[src/rtl/pipe_pkg.sv]
// Shared pipeline definitions for the MEM/WB slice: widths, writeback-source
// encodings, the data-memory FSM state type and the writeback result mux.
package pipe_pkg;

   localparam int unsigned REG_W   = 32;
   localparam int unsigned RADDR_W = 5;

   // Writeback-source select encodings
   localparam logic LW_MEM_SRC = 1'b1;
   localparam logic MV_OP_SRC  = 1'b1;

   typedef enum logic [0:0] {
      StIdle,
      StWait
   } mem_state_e;

   typedef struct packed {
      logic               wen;
      logic [RADDR_W-1:0] waddr;
      logic [REG_W-1:0]   data;
   } wb_entry_t;

   // mov operand overrides load data, which overrides the ALU result
   function automatic logic [REG_W-1:0] wb_mux(input logic             movsrc,
                                              input logic             lwsrc,
                                              input logic [REG_W-1:0] write_o,
                                              input logic [REG_W-1:0] rdata,
                                              input logic [REG_W-1:0] alu);
      if (movsrc == MV_OP_SRC) return write_o;
      if (lwsrc == LW_MEM_SRC) return rdata;
      return alu;
   endfunction

endpackage

[src/rtl/mem_wb_stage_if.sv]
// Data-memory req/ack bus between the MEM stage (master) and data memory (slave).
interface mem_wb_stage_if;
   import pipe_pkg::*;

   logic             dm_req;
   logic             dm_we;
   logic [REG_W-1:0] dm_addr;
   logic [REG_W-1:0] dm_wdata;
   logic             dm_ack;
   logic [REG_W-1:0] dm_rdata;

   modport master (
      output dm_req,
      output dm_we,
      output dm_addr,
      output dm_wdata,
      input  dm_ack,
      input  dm_rdata
   );

   modport slave (
      input  dm_req,
      input  dm_we,
      input  dm_addr,
      input  dm_wdata,
      output dm_ack,
      output dm_rdata
   );

endinterface

[src/rtl/mem_dm_ctrl.sv]
// Data-memory access controller: IDLE/WAIT FSM, optional wait timeout and
// generation of dm_req/dm_we/mem_stall.
// Optional feature: define MEM_TIMEOUT_EN to abort accesses after TIMEOUT_CYCLES
// unacknowledged WAIT cycles and pulse mem_bus_err.
module mem_dm_ctrl
   import pipe_pkg::*;
#(
   parameter int unsigned TIMEOUT_CYCLES = 16
) (
   input  logic clk,
   input  logic rst,
   input  logic mem_DM_read,
   input  logic mem_DM_write,
   input  logic dm_ack,
   output logic dm_req,
   output logic dm_we,
   output logic mem_stall,
   output logic abort,
   output logic mem_bus_err
);

   if (TIMEOUT_CYCLES < 1 || TIMEOUT_CYCLES > 255) begin : g_cfg_check
      $error("mem_dm_ctrl: TIMEOUT_CYCLES must be in 1..255");
   end

   mem_state_e state_q, state_d;
   logic       op;
   logic       timeout_hit;

   assign op = mem_DM_read | mem_DM_write;

`ifdef MEM_TIMEOUT_EN
   logic [7:0] wait_cnt_q, wait_cnt_d;
   logic       bus_err_q;

   // Fires on the TIMEOUT_CYCLES-th WAIT cycle still lacking an ack
   assign timeout_hit = (state_q == StWait) && (wait_cnt_q == 8'(TIMEOUT_CYCLES - 1));
   assign mem_bus_err = bus_err_q;

   // Count unacknowledged WAIT cycles; cleared on completion, abort or leaving WAIT
   always_comb begin
      wait_cnt_d = '0;
      if (state_q == StWait && !dm_ack && !timeout_hit) begin
         wait_cnt_d = wait_cnt_q + 8'd1;
      end
   end

   // Timeout counter and one-cycle bus error pulse following an abort
   always_ff @(posedge clk) begin
      if (!rst) begin
         wait_cnt_q <= '0;
         bus_err_q  <= 1'b0;
      end else begin
         wait_cnt_q <= wait_cnt_d;
         bus_err_q  <= abort;
      end
   end
`else
   assign timeout_hit = 1'b0;
   assign mem_bus_err = 1'b0;
`endif

   // Next state and handshake outputs; everything held low while in reset
   always_comb begin
      state_d   = state_q;
      dm_req    = 1'b0;
      dm_we     = 1'b0;
      mem_stall = 1'b0;
      abort     = 1'b0;
      if (rst) begin
         unique case (state_q)
            StIdle: begin
               if (op) begin
                  dm_req = 1'b1;
                  dm_we  = mem_DM_write;
                  if (!dm_ack) begin
                     mem_stall = 1'b1;
                     state_d   = StWait;
                  end
               end
            end
            StWait: begin
               if (dm_ack) begin
                  dm_req  = 1'b1;
                  dm_we   = mem_DM_write;
                  state_d = StIdle;
               end else if (timeout_hit) begin
                  abort   = 1'b1;
                  state_d = StIdle;
               end else begin
                  dm_req    = 1'b1;
                  dm_we     = mem_DM_write;
                  mem_stall = 1'b1;
               end
            end
            default: state_d = StIdle;
         endcase
      end
   end

   // FSM state register
   always_ff @(posedge clk) begin
      if (!rst) state_q <= StIdle;
      else      state_q <= state_d;
   end

endmodule

[src/rtl/mem_wb_stage.sv]
// MEM stage plus MEM/WB register: drives the data-memory bus, selects the
// writeback result and registers it, inserting bubbles while an access waits.
// Optional feature: MEM_TIMEOUT_EN (see mem_dm_ctrl) enables access timeout.
module mem_wb_stage
   import pipe_pkg::*;
#(
   parameter int unsigned TIMEOUT_CYCLES = 16
) (
   input  logic               clk,
   input  logic               rst,
   input  logic [REG_W-1:0]   mem_sw_o,
   input  logic [REG_W-1:0]   mem_write_o,
   input  logic [REG_W-1:0]   mem_alu_result,
   input  logic               mem_lwsrc,
   input  logic               mem_movsrc,
   input  logic               mem_DM_read,
   input  logic               mem_DM_write,
   input  logic               mem_wen,
   input  logic [RADDR_W-1:0] mem_waddr,
   mem_wb_stage_if.master     dm,
   output logic               mem_stall,
   output logic               mem_bus_err,
   output logic               wb_wen,
   output logic [RADDR_W-1:0] wb_waddr,
   output logic [REG_W-1:0]   wb_data
);

   logic             abort;
   logic [REG_W-1:0] result;
   wb_entry_t        wb_q, wb_d;

   mem_dm_ctrl #(
      .TIMEOUT_CYCLES (TIMEOUT_CYCLES)
   ) u_dm_ctrl (
      .clk          (clk),
      .rst          (rst),
      .mem_DM_read  (mem_DM_read),
      .mem_DM_write (mem_DM_write),
      .dm_ack       (dm.dm_ack),
      .dm_req       (dm.dm_req),
      .dm_we        (dm.dm_we),
      .mem_stall    (mem_stall),
      .abort        (abort),
      .mem_bus_err  (mem_bus_err)
   );

   // Address and data come straight from EXE/MEM; upstream stall keeps them stable
   assign dm.dm_addr  = mem_alu_result;
   assign dm.dm_wdata = mem_sw_o;

   assign result = wb_mux(mem_movsrc, mem_lwsrc, mem_write_o, dm.dm_rdata, mem_alu_result);

   // Load the instruction only in its completing cycle; otherwise insert a bubble
   always_comb begin
      wb_d = '0;
      if (!mem_stall && !abort) begin
         wb_d = '{wen: mem_wen, waddr: mem_waddr, data: result};
      end
   end

   // MEM/WB pipeline register
   always_ff @(posedge clk) begin
      if (!rst) wb_q <= '0;
      else      wb_q <= wb_d;
   end

   assign wb_wen   = wb_q.wen;
   assign wb_waddr = wb_q.waddr;
   assign wb_data  = wb_q.data;

endmodule

[src/flat_wrapper.sv]
// flat-port wrapper written by rule: the top's interface ports become plain ports
module mem_wb_stage_flat import pipe_pkg::*;
#(
   parameter int unsigned TIMEOUT_CYCLES = 16
)
  (clk, rst, mem_sw_o, mem_write_o, mem_alu_result, mem_lwsrc, mem_movsrc, mem_DM_read, mem_DM_write, mem_wen, mem_waddr, mem_stall, mem_bus_err, wb_wen, wb_waddr, wb_data, dm_dm_req, dm_dm_we, dm_dm_addr, dm_dm_wdata, dm_dm_ack, dm_dm_rdata);
  mem_wb_stage_if dm_i ();
  input  logic clk;
  input  logic rst;
  input  logic [REG_W-1:0] mem_sw_o;
  input  logic [REG_W-1:0] mem_write_o;
  input  logic [REG_W-1:0] mem_alu_result;
  input  logic mem_lwsrc;
  input  logic mem_movsrc;
  input  logic mem_DM_read;
  input  logic mem_DM_write;
  input  logic mem_wen;
  input  logic [RADDR_W-1:0] mem_waddr;
  output logic mem_stall;
  output logic mem_bus_err;
  output logic wb_wen;
  output logic [RADDR_W-1:0] wb_waddr;
  output logic [REG_W-1:0] wb_data;
  output wire logic [$bits(dm_i.dm_req)-1:0] dm_dm_req;
  output wire logic [$bits(dm_i.dm_we)-1:0] dm_dm_we;
  output wire logic [$bits(dm_i.dm_addr)-1:0] dm_dm_addr;
  output wire logic [$bits(dm_i.dm_wdata)-1:0] dm_dm_wdata;
  input wire logic [$bits(dm_i.dm_ack)-1:0] dm_dm_ack;
  input wire logic [$bits(dm_i.dm_rdata)-1:0] dm_dm_rdata;
  assign dm_dm_req = dm_i.dm_req;
  assign dm_dm_we = dm_i.dm_we;
  assign dm_dm_addr = dm_i.dm_addr;
  assign dm_dm_wdata = dm_i.dm_wdata;
  assign dm_i.dm_ack = dm_dm_ack;
  assign dm_i.dm_rdata = dm_dm_rdata;
  mem_wb_stage #(.TIMEOUT_CYCLES(TIMEOUT_CYCLES)) u_core (.clk(clk), .rst(rst), .mem_sw_o(mem_sw_o), .mem_write_o(mem_write_o), .mem_alu_result(mem_alu_result), .mem_lwsrc(mem_lwsrc), .mem_movsrc(mem_movsrc), .mem_DM_read(mem_DM_read), .mem_DM_write(mem_DM_write), .mem_wen(mem_wen), .mem_waddr(mem_waddr), .dm(dm_i), .mem_stall(mem_stall), .mem_bus_err(mem_bus_err), .wb_wen(wb_wen), .wb_waddr(wb_waddr), .wb_data(wb_data));
endmodule
[config.mk]
export PLATFORM = ihp-sg13g2
export DESIGN_NAME = mem_wb_stage_flat
export DESIGN_NICKNAME = d
export VERILOG_FILES = /design/src/rtl/pipe_pkg.sv /design/src/rtl/mem_wb_stage_if.sv /design/src/rtl/mem_dm_ctrl.sv /design/src/rtl/mem_wb_stage.sv /design/src/flat_wrapper.sv
export SDC_FILE = /design/constraint.sdc
export NUM_CORES = 1
export LEC_CHECK = 0
export BUFFER_PORTS_ARGS = -buffer_cell sg13g2_buf_2
export CAP_MARGIN = 20
export CORE_AREA = 18 18 145 148
export CTS_CLUSTER_SIZE = 4
export DETAILED_ROUTE_END_ITERATION = 16
export DIE_AREA = 0 0 163 166
export HOLD_SLACK_MARGIN = 0.08
export PLACE_DENSITY = 0.54
export SYNTH_ARGS = -nofsm -noshare
export SYNTH_HDL_FRONTEND = slang
export SYNTH_SLANG_ARGS = --single-unit
export TNS_END_PERCENT = 30
[constraint.sdc]
create_clock -name clk -period 2.1 [get_ports clk]
set_input_delay 0.21 -clock clk [delete_from_list [all_inputs] [get_ports clk]]
set_output_delay 0.21 -clock clk [all_outputs]
set_load 0.01 [all_outputs]
==> flow_metrics.tcl, run 1 <==
set metrics [dict create \
    outcome "finished clean" \
    die-area_um2 27100 \
    finalCritPeriodShare_pct 53.9 \
    fmax_mhz 883 \
    end_kind "flip-flop" \
    rsz0062_at_grt "false" \
    cts_inserted_buffers 9 \
    drt_iter0_markers 33 \
    row_count 34 \
    final_cell_mix "184 x buf_2, 39 x dfrbpq_1, 39 x tiehi, 38 x nor2_1, 34 x nor2b_1" \
    cp-endpoint "u_core.wb_data[14]" \
    path_max_fanout 8 \
    crit_required_ns 2.22 \
    io-pin-count 247 \
    regToRegStartpoint "u_core.u_dm_ctrl.state_q" \
    yosysTopAreaCell "dfrbpq_1" \
    ir_worst_vdd_v 0.00388 \
    grt_pass1_wl_um 16400 \
    cts_root_buf "buf_4" \
    yosys.cell_types.count 15 \
    cts-resized-gates 0 \
    via_per_inst 4.59 \
    cts_hold_buf 0 \
    grt_pass1_vias 2188 \
    wire_per_inst_um 26.5 \
    ys_seq_area_share_pct 45.2 \
    netSwitchingPower_uw 308 \
    clk_latency_ns 0.23 \
    hold_depth 2 \
    skew_ns 0.00367 \
    start_util_pct 26.0 \
    vias 2008 \
    die_height_um 166 \
    swShare_pct 18.4 \
    tns_ns 0 \
    cts_tree "done" \
    syn_inst 266 \
    grt_max_degree 9 \
    fillers 1110 \
    antenna_found_initial 0 \
    r2r_cells 5 \
    place.gp.congestion 0.588 \
    hpwl_um 9940 \
    worst_pin_slew_ns 0.443 \
    drtAntennaViolNets 0 \
    port-buffer-count 181 \
    p_clk_share_pct 20.0 \
    nets 579 \
    taps 0 \
    setup_violations 0 \
    clk_pin_slew_ns 0.04 \
    htreeDepth 3 \
    ys.warnings.count 1 \
    antenna_cells 0 \
    hold_path_class "input pin to flip-flop" \
    fin_crit_ns 1.13 \
    die_x_um 163 \
    synth_seq_cells 39 \
    power_frac_seq_pct 63.3 \
    drv_fanout 0 \
    timing.slew.headroom_pct 82.3 \
    hold_violations 0 \
    first_pass_iters 4 \
    total_power_uw 1680 \
    synth_top_area_share_pct 45.2 \
    cts_max_path_buffers 2 \
    syn_to_final_growth_pct 36.4 \
    drv_slew 0 \
    p_leak_uw 0.680 \
    gr-usage-all-layers_pct 5.58 \
    drv_cap 0 \
    r2r_end "u_core.wb_data[14]" \
    crit_path_start_kind "flip-flop" \
    core_area_um2 16300 \
    layout_commonest_cell "buf_2" \
    powerDensity_nw_per_um2 291 \
    grt_overflow 0 \
    arrival_ns 1.25 \
    drive_above_1_share_pct 47.6 \
    pwr-share-comb_pct 16.7 \
    synthesis.area_um2 4230 \
    synth.area.top_cells "dfrbpq_1 45%, mux2_1 14%, buf_1 12%" \
    drt_drc_violations_left 0 \
    syn_area_per_cell_um2 15.9 \
    critPathLaunch "u_core.u_dm_ctrl.state_q" \
    wl_um 11600 \
    clock-sinks 39 \
    p_int_uw 1370 \
    reg2reg_slack_ns 0.97 \
    multi_input_area_um2 1590 \
    crit_type "flip-flop to flip-flop" \
    regArea_um2 1910 \
    cts_post_setup_buffers_inserted 0 \
]
worst min-delay path by stage:
stage / to / startpoint / slack, ns
floorplan: u_core.u_dm_ctrl.state_q / dm_dm_ack / 0.29
global placement: u_core.u_dm_ctrl.state_q / dm_dm_ack / 0.34
detailed placement: u_core.u_dm_ctrl.state_q / dm_dm_ack / 0.35
CTS: u_core.u_dm_ctrl.state_q / dm_dm_ack / 0.09
global route: u_core.u_dm_ctrl.state_q / dm_dm_ack / 0.08
finish: u_core.u_dm_ctrl.state_q / dm_dm_ack / 0.11
state kept, by name, indices dropped and copies added, names as in the netlist:
| register | cells |
|---|---|
| u_core.wb_waddr | 5 |
| u_core.wb_data | 32 |
| u_core.wb_wen | 1 |
| u_core.u_dm_ctrl.state_q | 1 |
power groups by stage:
stage	clock [uW]	combinational (uW)	sequential, uW
floorplan	0	163	1080
global placement	0	282	1070
detailed placement	0	284	1070
CTS	357	286	1060
global route	395	309	1060
finish	336	280	1060
cell type report:
cell class / instances / share of cell area, %
sequential: 39 / 33.1
clock buffer: 9 / 2.26
multi-input combinational: 139 / 27.6
inverter: 6 / 0.566
clock inverter: 1 / 0.0944
tie: 40 / 5.03
timing repair buffer: 203 / 31.3
cells by family after synthesis:
| group | share of synthesized area, % |
|---|---|
| other | 0.343 |
| and+or+nand+nor | 23.7 |
| buffers and inverters | 16.9 |
| DFF | 45.2 |
| AOI/OAI and AO/OA | 0.215 |
| muxes | 13.7 |
worst max-delay path: stages (launching register included):
cell      delay, ns
dfrbpq_1       0.19
nor3_2         0.04
o21ai_1        0.36
buf_2          0.23
buf_1          0.14
nor3_2         0.06
metrics by stage:
step                      worst slack [ns]  cells  hold slack [ns]  area [um2]  util, %
final                                0.968    437            0.108        5770     35.4
after global routing                 0.774    437           0.0819        5770     35.4
after CTS                            0.864    437           0.0909        5770     35.4
after detailed placement             0.789    427            0.346        5630     34.6
after global placement               0.819    427            0.340        5630     34.6
after floorplan                       1.31    304            0.293        4510        -
synth_stat cells:
master,n
and2_1,1
buf_1,71
buf_2,2
buf_4,2
buf_8,5
dfrbpq_1,39
inv_1,6
mux2_1,32
nor2_1,38
nor2b_1,34
nor3_1,18
nor3_2,15
o21ai_1,1
tiehi,1
tielo,1
routing by layer:
layer	routed length (um)	GRT usage [%]	vias up	share of wire, %
Metal1	-	-	1120	-
Metal2	6100	13.2	866	53
Metal3	5390	9.29	22	47
Metal4	63	0.180	0	0.54
Metal5	0	0	-	0
No activity file was read; power rests on OpenSTA's default activity.
==> inputs of run 2 (changes only) <==
- ABC_AREA: default -> 1
- CORE_AREA: 18 18 145 148 -> 18 18 148 151
- DIE_AREA: 0 0 163 166 -> 0 0 166 169
- clock period: 2.1 -> 1.1 ns (I/O delays scaled with it)
==> flow_metrics.tcl, run 2 <==
set metrics [dict create \
    outcome "finished clean" \
    core_area_um2 16700 \
    clk_pin_slew_ns 0.04 \
    total_power_uw 3210 \
    p_leak_uw 0.677 \
    vias 2371 \
    crit_type "input pin to flip-flop" \
    arrival_ns 1.04 \
    ir_worst_vdd_v 0.00991 \
    reg2reg_slack_ns 0.21 \
    yosys.cell_types.count 18 \
    htreeDepth 3 \
    clk_latency_ns 0.23 \
    cts_tree "done" \
    taps 0 \
    cts_inserted_buffers 9 \
    post-synth-top-count-cell "nand2_1" \
    cts_max_path_buffers 2 \
    drive_above_1_share_pct 44.9 \
    syn_to_final_growth_pct 37.3 \
    timing.hold.ws_ns 0.112 \
    gr-usage-all-layers_pct 6.17 \
    die-area_um2 28100 \
    drt_drc_violations_left 0 \
    path_max_fanout 8 \
    worst_pin_slew_ns 0.186 \
    drv_fanout 0 \
    synth_common_cells "103 x nand2_1, 68 x buf_1, 39 x dfrbpq_1, 32 x nand2b_1, 32 x nand3_1" \
    crit_required_ns 1.20 \
    setup_violations 0 \
    cts_root_buf "buf_4" \
    drv_cap 0 \
    hold_start "rst" \
    hpwl_um 11000 \
    cts_hold_buf 7 \
    r2r_end "u_core.wb_data[12]" \
    r2r_cells 6 \
    grt_pass1_wl_um 18800 \
    synth_top_area_share_pct 43.0 \
    cts_post_setup_buffers_inserted 0 \
    synthesis.area_um2 4450 \
    place.gp.congestion 0.577 \
    wl_metal2_um 7030 \
    crit_path_start_kind "input pin" \
    layout_commonest_cell "buf_2" \
    tns_ns 0 \
    clock-sinks 39 \
    end_kind "flip-flop" \
    syn_area_per_cell_um2 13.0 \
    final_cell_mix "187 x buf_2, 103 x nand2_1, 39 x dfrbpq_1, 39 x tiehi" \
    dr_wl_metal4_um 192 \
    die_height_um 169 \
    via_per_inst 4.57 \
    grt_overflow 0 \
    grt_pass1_vias 2582 \
    syn_inst 341 \
    ys_seq_area_share_pct 43.0 \
    largest_reg_flops 32 \
    nets 661 \
    synth_seq_cells 39 \
    ys.warnings.count 1 \
    skew_ns 0.00464 \
    wire_per_inst_um 25.0 \
    wl_metal3_um 5760 \
    fin_crit_ns 0.936 \
    fmax_mhz 1070 \
    drv_slew 0 \
    hold_depth 3 \
    fillers 1178 \
    cts-resized-gates 0 \
    antenna_found_initial 0 \
    synth-main-ff-cell "dfrbpq_1" \
    io-pin-count 247 \
    first_pass_iters 4 \
    port-buffer-count 181 \
    drt_iter0_markers 87 \
    row_count 34 \
    regToRegStartpoint "u_core.u_dm_ctrl.state_q" \
    powerDensity_nw_per_um2 527 \
    hold_violations 0 \
    synth.area.top_cells "dfrbpq_1 43%, nand2_1 17%, buf_1 11%" \
    grt_max_degree 9 \
    rsz0062_at_grt "false" \
    drtAntennaViolNets 0 \
    finalCritPeriodShare_pct 85.1 \
    die_x_um 166 \
    hold_path_class "input pin to flip-flop" \
    timing.slew.headroom_pct 92.6 \
    holdPathEnd "u_core.u_dm_ctrl.state_q" \
    wl_um 13000 \
    yosysTopAreaCell "dfrbpq_1" \
    antenna_cells 0 \
    start_util_pct 26.7 \
]
==> run 2: changes by cell type after synthesis, moves of 2 or more <==
| cell | previous run | this run |
|---|---|---|
| nand2_1 | 0 | 103 |
| nor2_1 | 38 | 3 |
| nor2b_1 | 34 | 0 |
| mux2_1 | 32 | 0 |
| nand2b_1 | 0 | 32 |
| nand3_1 | 0 | 32 |
| nor2_2 | 0 | 31 |
| nor3_1 | 18 | 1 |
| nor3_2 | 15 | 0 |
| buf_2 | 2 | 7 |
| inv_1 | 6 | 11 |
| buf_1 | 71 | 68 |
| inv_2 | 0 | 2 |
==> run 2: metal layers <==
| layer | global-route usage, % | vias to the layer above | part of all wire, % |
|---|---|---|---|
| Metal4 | 0.394 | 0 | 1.5 |
| Metal3 | 10.0 | 48 | 44 |
| Metal1 | - | 1318 | - |
| Metal5 | 0 | - | 0 |
| Metal2 | 14.9 | 1005 | 54 |
==> run 2: worst max-delay path, cell delays in order <==
cell and delay, ns:
dlygate4sd3_1 0.35, buf_2 0.08, inv_1 0.04, a21oi_2 0.16
inv_4 0.09, buf_2 0.16, nor2_2 0.06
==> run 2: through the flow <==
step / worst slack (ns) / utilization, % / cell area [um2] / std cells
floorplan: 0.377 / - / 4720 / 379
global placement: 0.170 / 35.1 / 5850 / 502
detailed placement: 0.157 / 35.1 / 5850 / 502
CTS: 0.139 / 36.6 / 6100 / 519
global route: 0.0811 / 36.6 / 6100 / 519
finish: 0.164 / 36.6 / 6100 / 519
==> run 2: final cells by class <==
cell class / instances / area (um2) / area share, %
timing repair buffer: 212 / 1960 / 32.1
sequential: 39 / 1910 / 31.3
multi-input combinational: 204 / 1720 / 28.2
tie: 40 / 290 / 4.76
clock buffer: 9 / 131 / 2.14
inverter: 14 / 85.3 / 1.40
clock inverter: 1 / 5.44 / 0.0892
==> run 2: power breakdown <==
part	total (uW)	internal [uW]	switching (uW)
registers	2020	2010	12.9
logic	567	284	283
clock network	623	303	320
total	3210	2600	616
==> run 2: worst max path at each step <==
stage / start / end / slack, ns / cells past startpoint
final: dm_dm_ack / u_core.wb_data[12] / 0.16 / 7
after detailed placement: mem_movsrc / u_core.wb_data[29] / 0.16 / 6
after global routing: u_core.u_dm_ctrl.state_q / u_core.wb_data[13] / 0.08 / 6
after CTS: dm_dm_ack / u_core.wb_data[8] / 0.14 / 7
after floorplan: u_core.u_dm_ctrl.state_q / u_core.wb_data[0] / 0.38 / 6
after global placement: mem_movsrc / u_core.wb_data[29] / 0.17 / 6
==> run 2: logic make-up after synthesis <==
logic type / after synthesis / share of synthesized area, %
compound gates: 1 / 0.327
buf+inv: 96 / 18.0
flops: 39 / 43.0
other cells: 2 / 0.327
simple gates: 203 / 38.4
==> inputs of run 3 (changes only) <==
- CTS_BUF_LIST: default -> sg13g2_buf_8
==> flow_metrics.tcl, run 3 (synthesis results as in run 2) <==
set metrics [dict create \
    drive_above_1_share_pct 45.0 \
    finalCritPeriodShare_pct 89.9 \
    core_area_um2 16700 \
    ir_worst_vdd_v 0.00994 \
    row_count 34 \
    cts_root_buf "buf_8" \
    die_height_um 169 \
    cp_cell_sequence "dlygate4sd3_1, buf_2, inv_1, a21oi_2, inv_4, buf_2, nor2_2" \
    first_pass_iters 4 \
    end_kind "flip-flop" \
    drt_iter0_markers 82 \
    via_per_inst 4.61 \
    drt_drc_violations_left 0 \
    hold_violations 0 \
    htreeDepth 3 \
    worst_pin_slew_ns 0.186 \
    vias 2388 \
    largest_reg_flops 32 \
    place.gp.congestion 0.577 \
    outcome "finished clean" \
    die-area_um2 28100 \
    hpwl_um 11000 \
    drtAntennaViolNets 0 \
    syn_to_final_growth_pct 38.7 \
    gr-usage-all-layers_pct 6.19 \
    clock-sinks 39 \
    clk_pin_slew_ns 0.03 \
    setup_violations 0 \
    skew_ns 0.00195 \
    tns_ns 0 \
    grt_pass1_wl_um 18700 \
    cts_tree "done" \
    wl_metal3_um 5740 \
    post-place-ws_ns 0.157 \
    cts-resized-gates 0 \
    rsz0062_at_grt "false" \
    clk_latency_ns 0.17 \
    cts_hold_buf 5 \
    layout_commonest_cell "buf_2" \
    drv_fanout 0 \
    fillers 1177 \
    taps 0 \
    final_cell_mix "187 x buf_2, 103 x nand2_1, 39 x dfrbpq_1, 39 x tiehi" \
    slowest_delay_ns 0.35 \
    crit_required_ns 1.15 \
    cts_post_setup_buffers_inserted 0 \
    wl_um 13000 \
    final.setup.worst_slack_ns 0.111 \
    wire_per_inst_um 25.1 \
    dr_wl_metal4_um 256 \
    powerDensity_nw_per_um2 579 \
    arrival_ns 1.04 \
    crit_top_cell "buf_2" \
    slowest_stage "dlygate4sd3_1" \
    antenna_found_initial 0 \
    drv_cap 0 \
    fin_crit_ns 0.989 \
    p_leak_uw 0.675 \
    grt_overflow 0 \
    die_x_um 166 \
    cts_inserted_buffers 9 \
    io-pin-count 247 \
    cts_max_path_buffers 2 \
    crit_path_start_kind "input pin" \
    fmax_mhz 1010 \
    grt_pass1_vias 2576 \
    timing.slew.headroom_pct 92.6 \
    crit_type "input pin to flip-flop" \
    path_max_fanout 8 \
    drv_slew 0 \
    hold_path_class "input pin to flip-flop" \
    wl_metal2_um 6980 \
    antenna_cells 0 \
    start_util_pct 26.7 \
    nets 660 \
    port-buffer-count 181 \
    grt_max_degree 9 \
]
[run 3: cell types whose count changed in the layout (fill, tap and decap cells not counted), sizes merged]
| cell | delta |
|---|---|
| dlygate4sd3 | -1 |
[run 3: final timing paths]
path,from,slack [ns],endpoint,depth (start not counted)
worst min-delay path,mem_wen,0.09,u_core.wb_wen,3
worst min register to register,u_core.u_dm_ctrl.state_q,0.42,u_core.u_dm_ctrl.state_q,4
worst max register to register,u_core.u_dm_ctrl.state_q,0.22,u_core.wb_data[8],6
worst max-delay path,dm_dm_ack,0.11,u_core.wb_data[8],7
[run 3: through the flow]
step | hold slack (ns) | total power, uW | utilization, % | instances | area (um2)
2_1_floorplan | 0.193 | 2380 | - | 379 | 4720
3_3_place_gp | 0.220 | 2600 | 35.1 | 502 | 5850
3_5_place_dp | 0.220 | 2610 | 35.1 | 502 | 5850
4_1_cts | 0.0805 | 3620 | 36.9 | 517 | 6150
5_1_grt | 0.0859 | 3750 | 37.0 | 518 | 6170
6_report | 0.0946 | 3570 | 37.0 | 518 | 6170
[run 3: report_power, final]
group	total (uW)	internal, uW	switching [uW]
combinational	565	282	283
clock	975	602	373
sequential	2030	2020	12.8
total	3570	2900	668
[run 3: layout make-up]
| cell class | instances | area, um2 | share of cell area (%) |
|---|---|---|---|
| Timing Repair Buffer | 211 | 1940 | 31.5 |
| Clock inverter | 1 | 5.44 | 0.0883 |
| Tie cell | 40 | 290 | 4.71 |
| Sequential cell | 39 | 1910 | 31.0 |
| Clock buffer | 9 | 212 | 3.44 |
| Multi-Input combinational cell | 204 | 1720 | 27.9 |
| Inverter | 14 | 85.3 | 1.38 |
[run 3: routing by layer]
layer   GRT usage [%]  part of all wire, %  vias to the layer above
Metal5              0                    0                        -
Metal4          0.394                  2.0                        0
Metal3           9.87                   44                       51
Metal2           15.2                   54                     1019
Metal1              -                    -                     1318
[run 3: worst max-delay path, delay by kind of cell]
family                 cells  cell delay (ns)
AND/OR/NAND/NOR            1             0.06
buffers and inverters      5             0.72
AO/OA/AOI/OAI              1             0.16
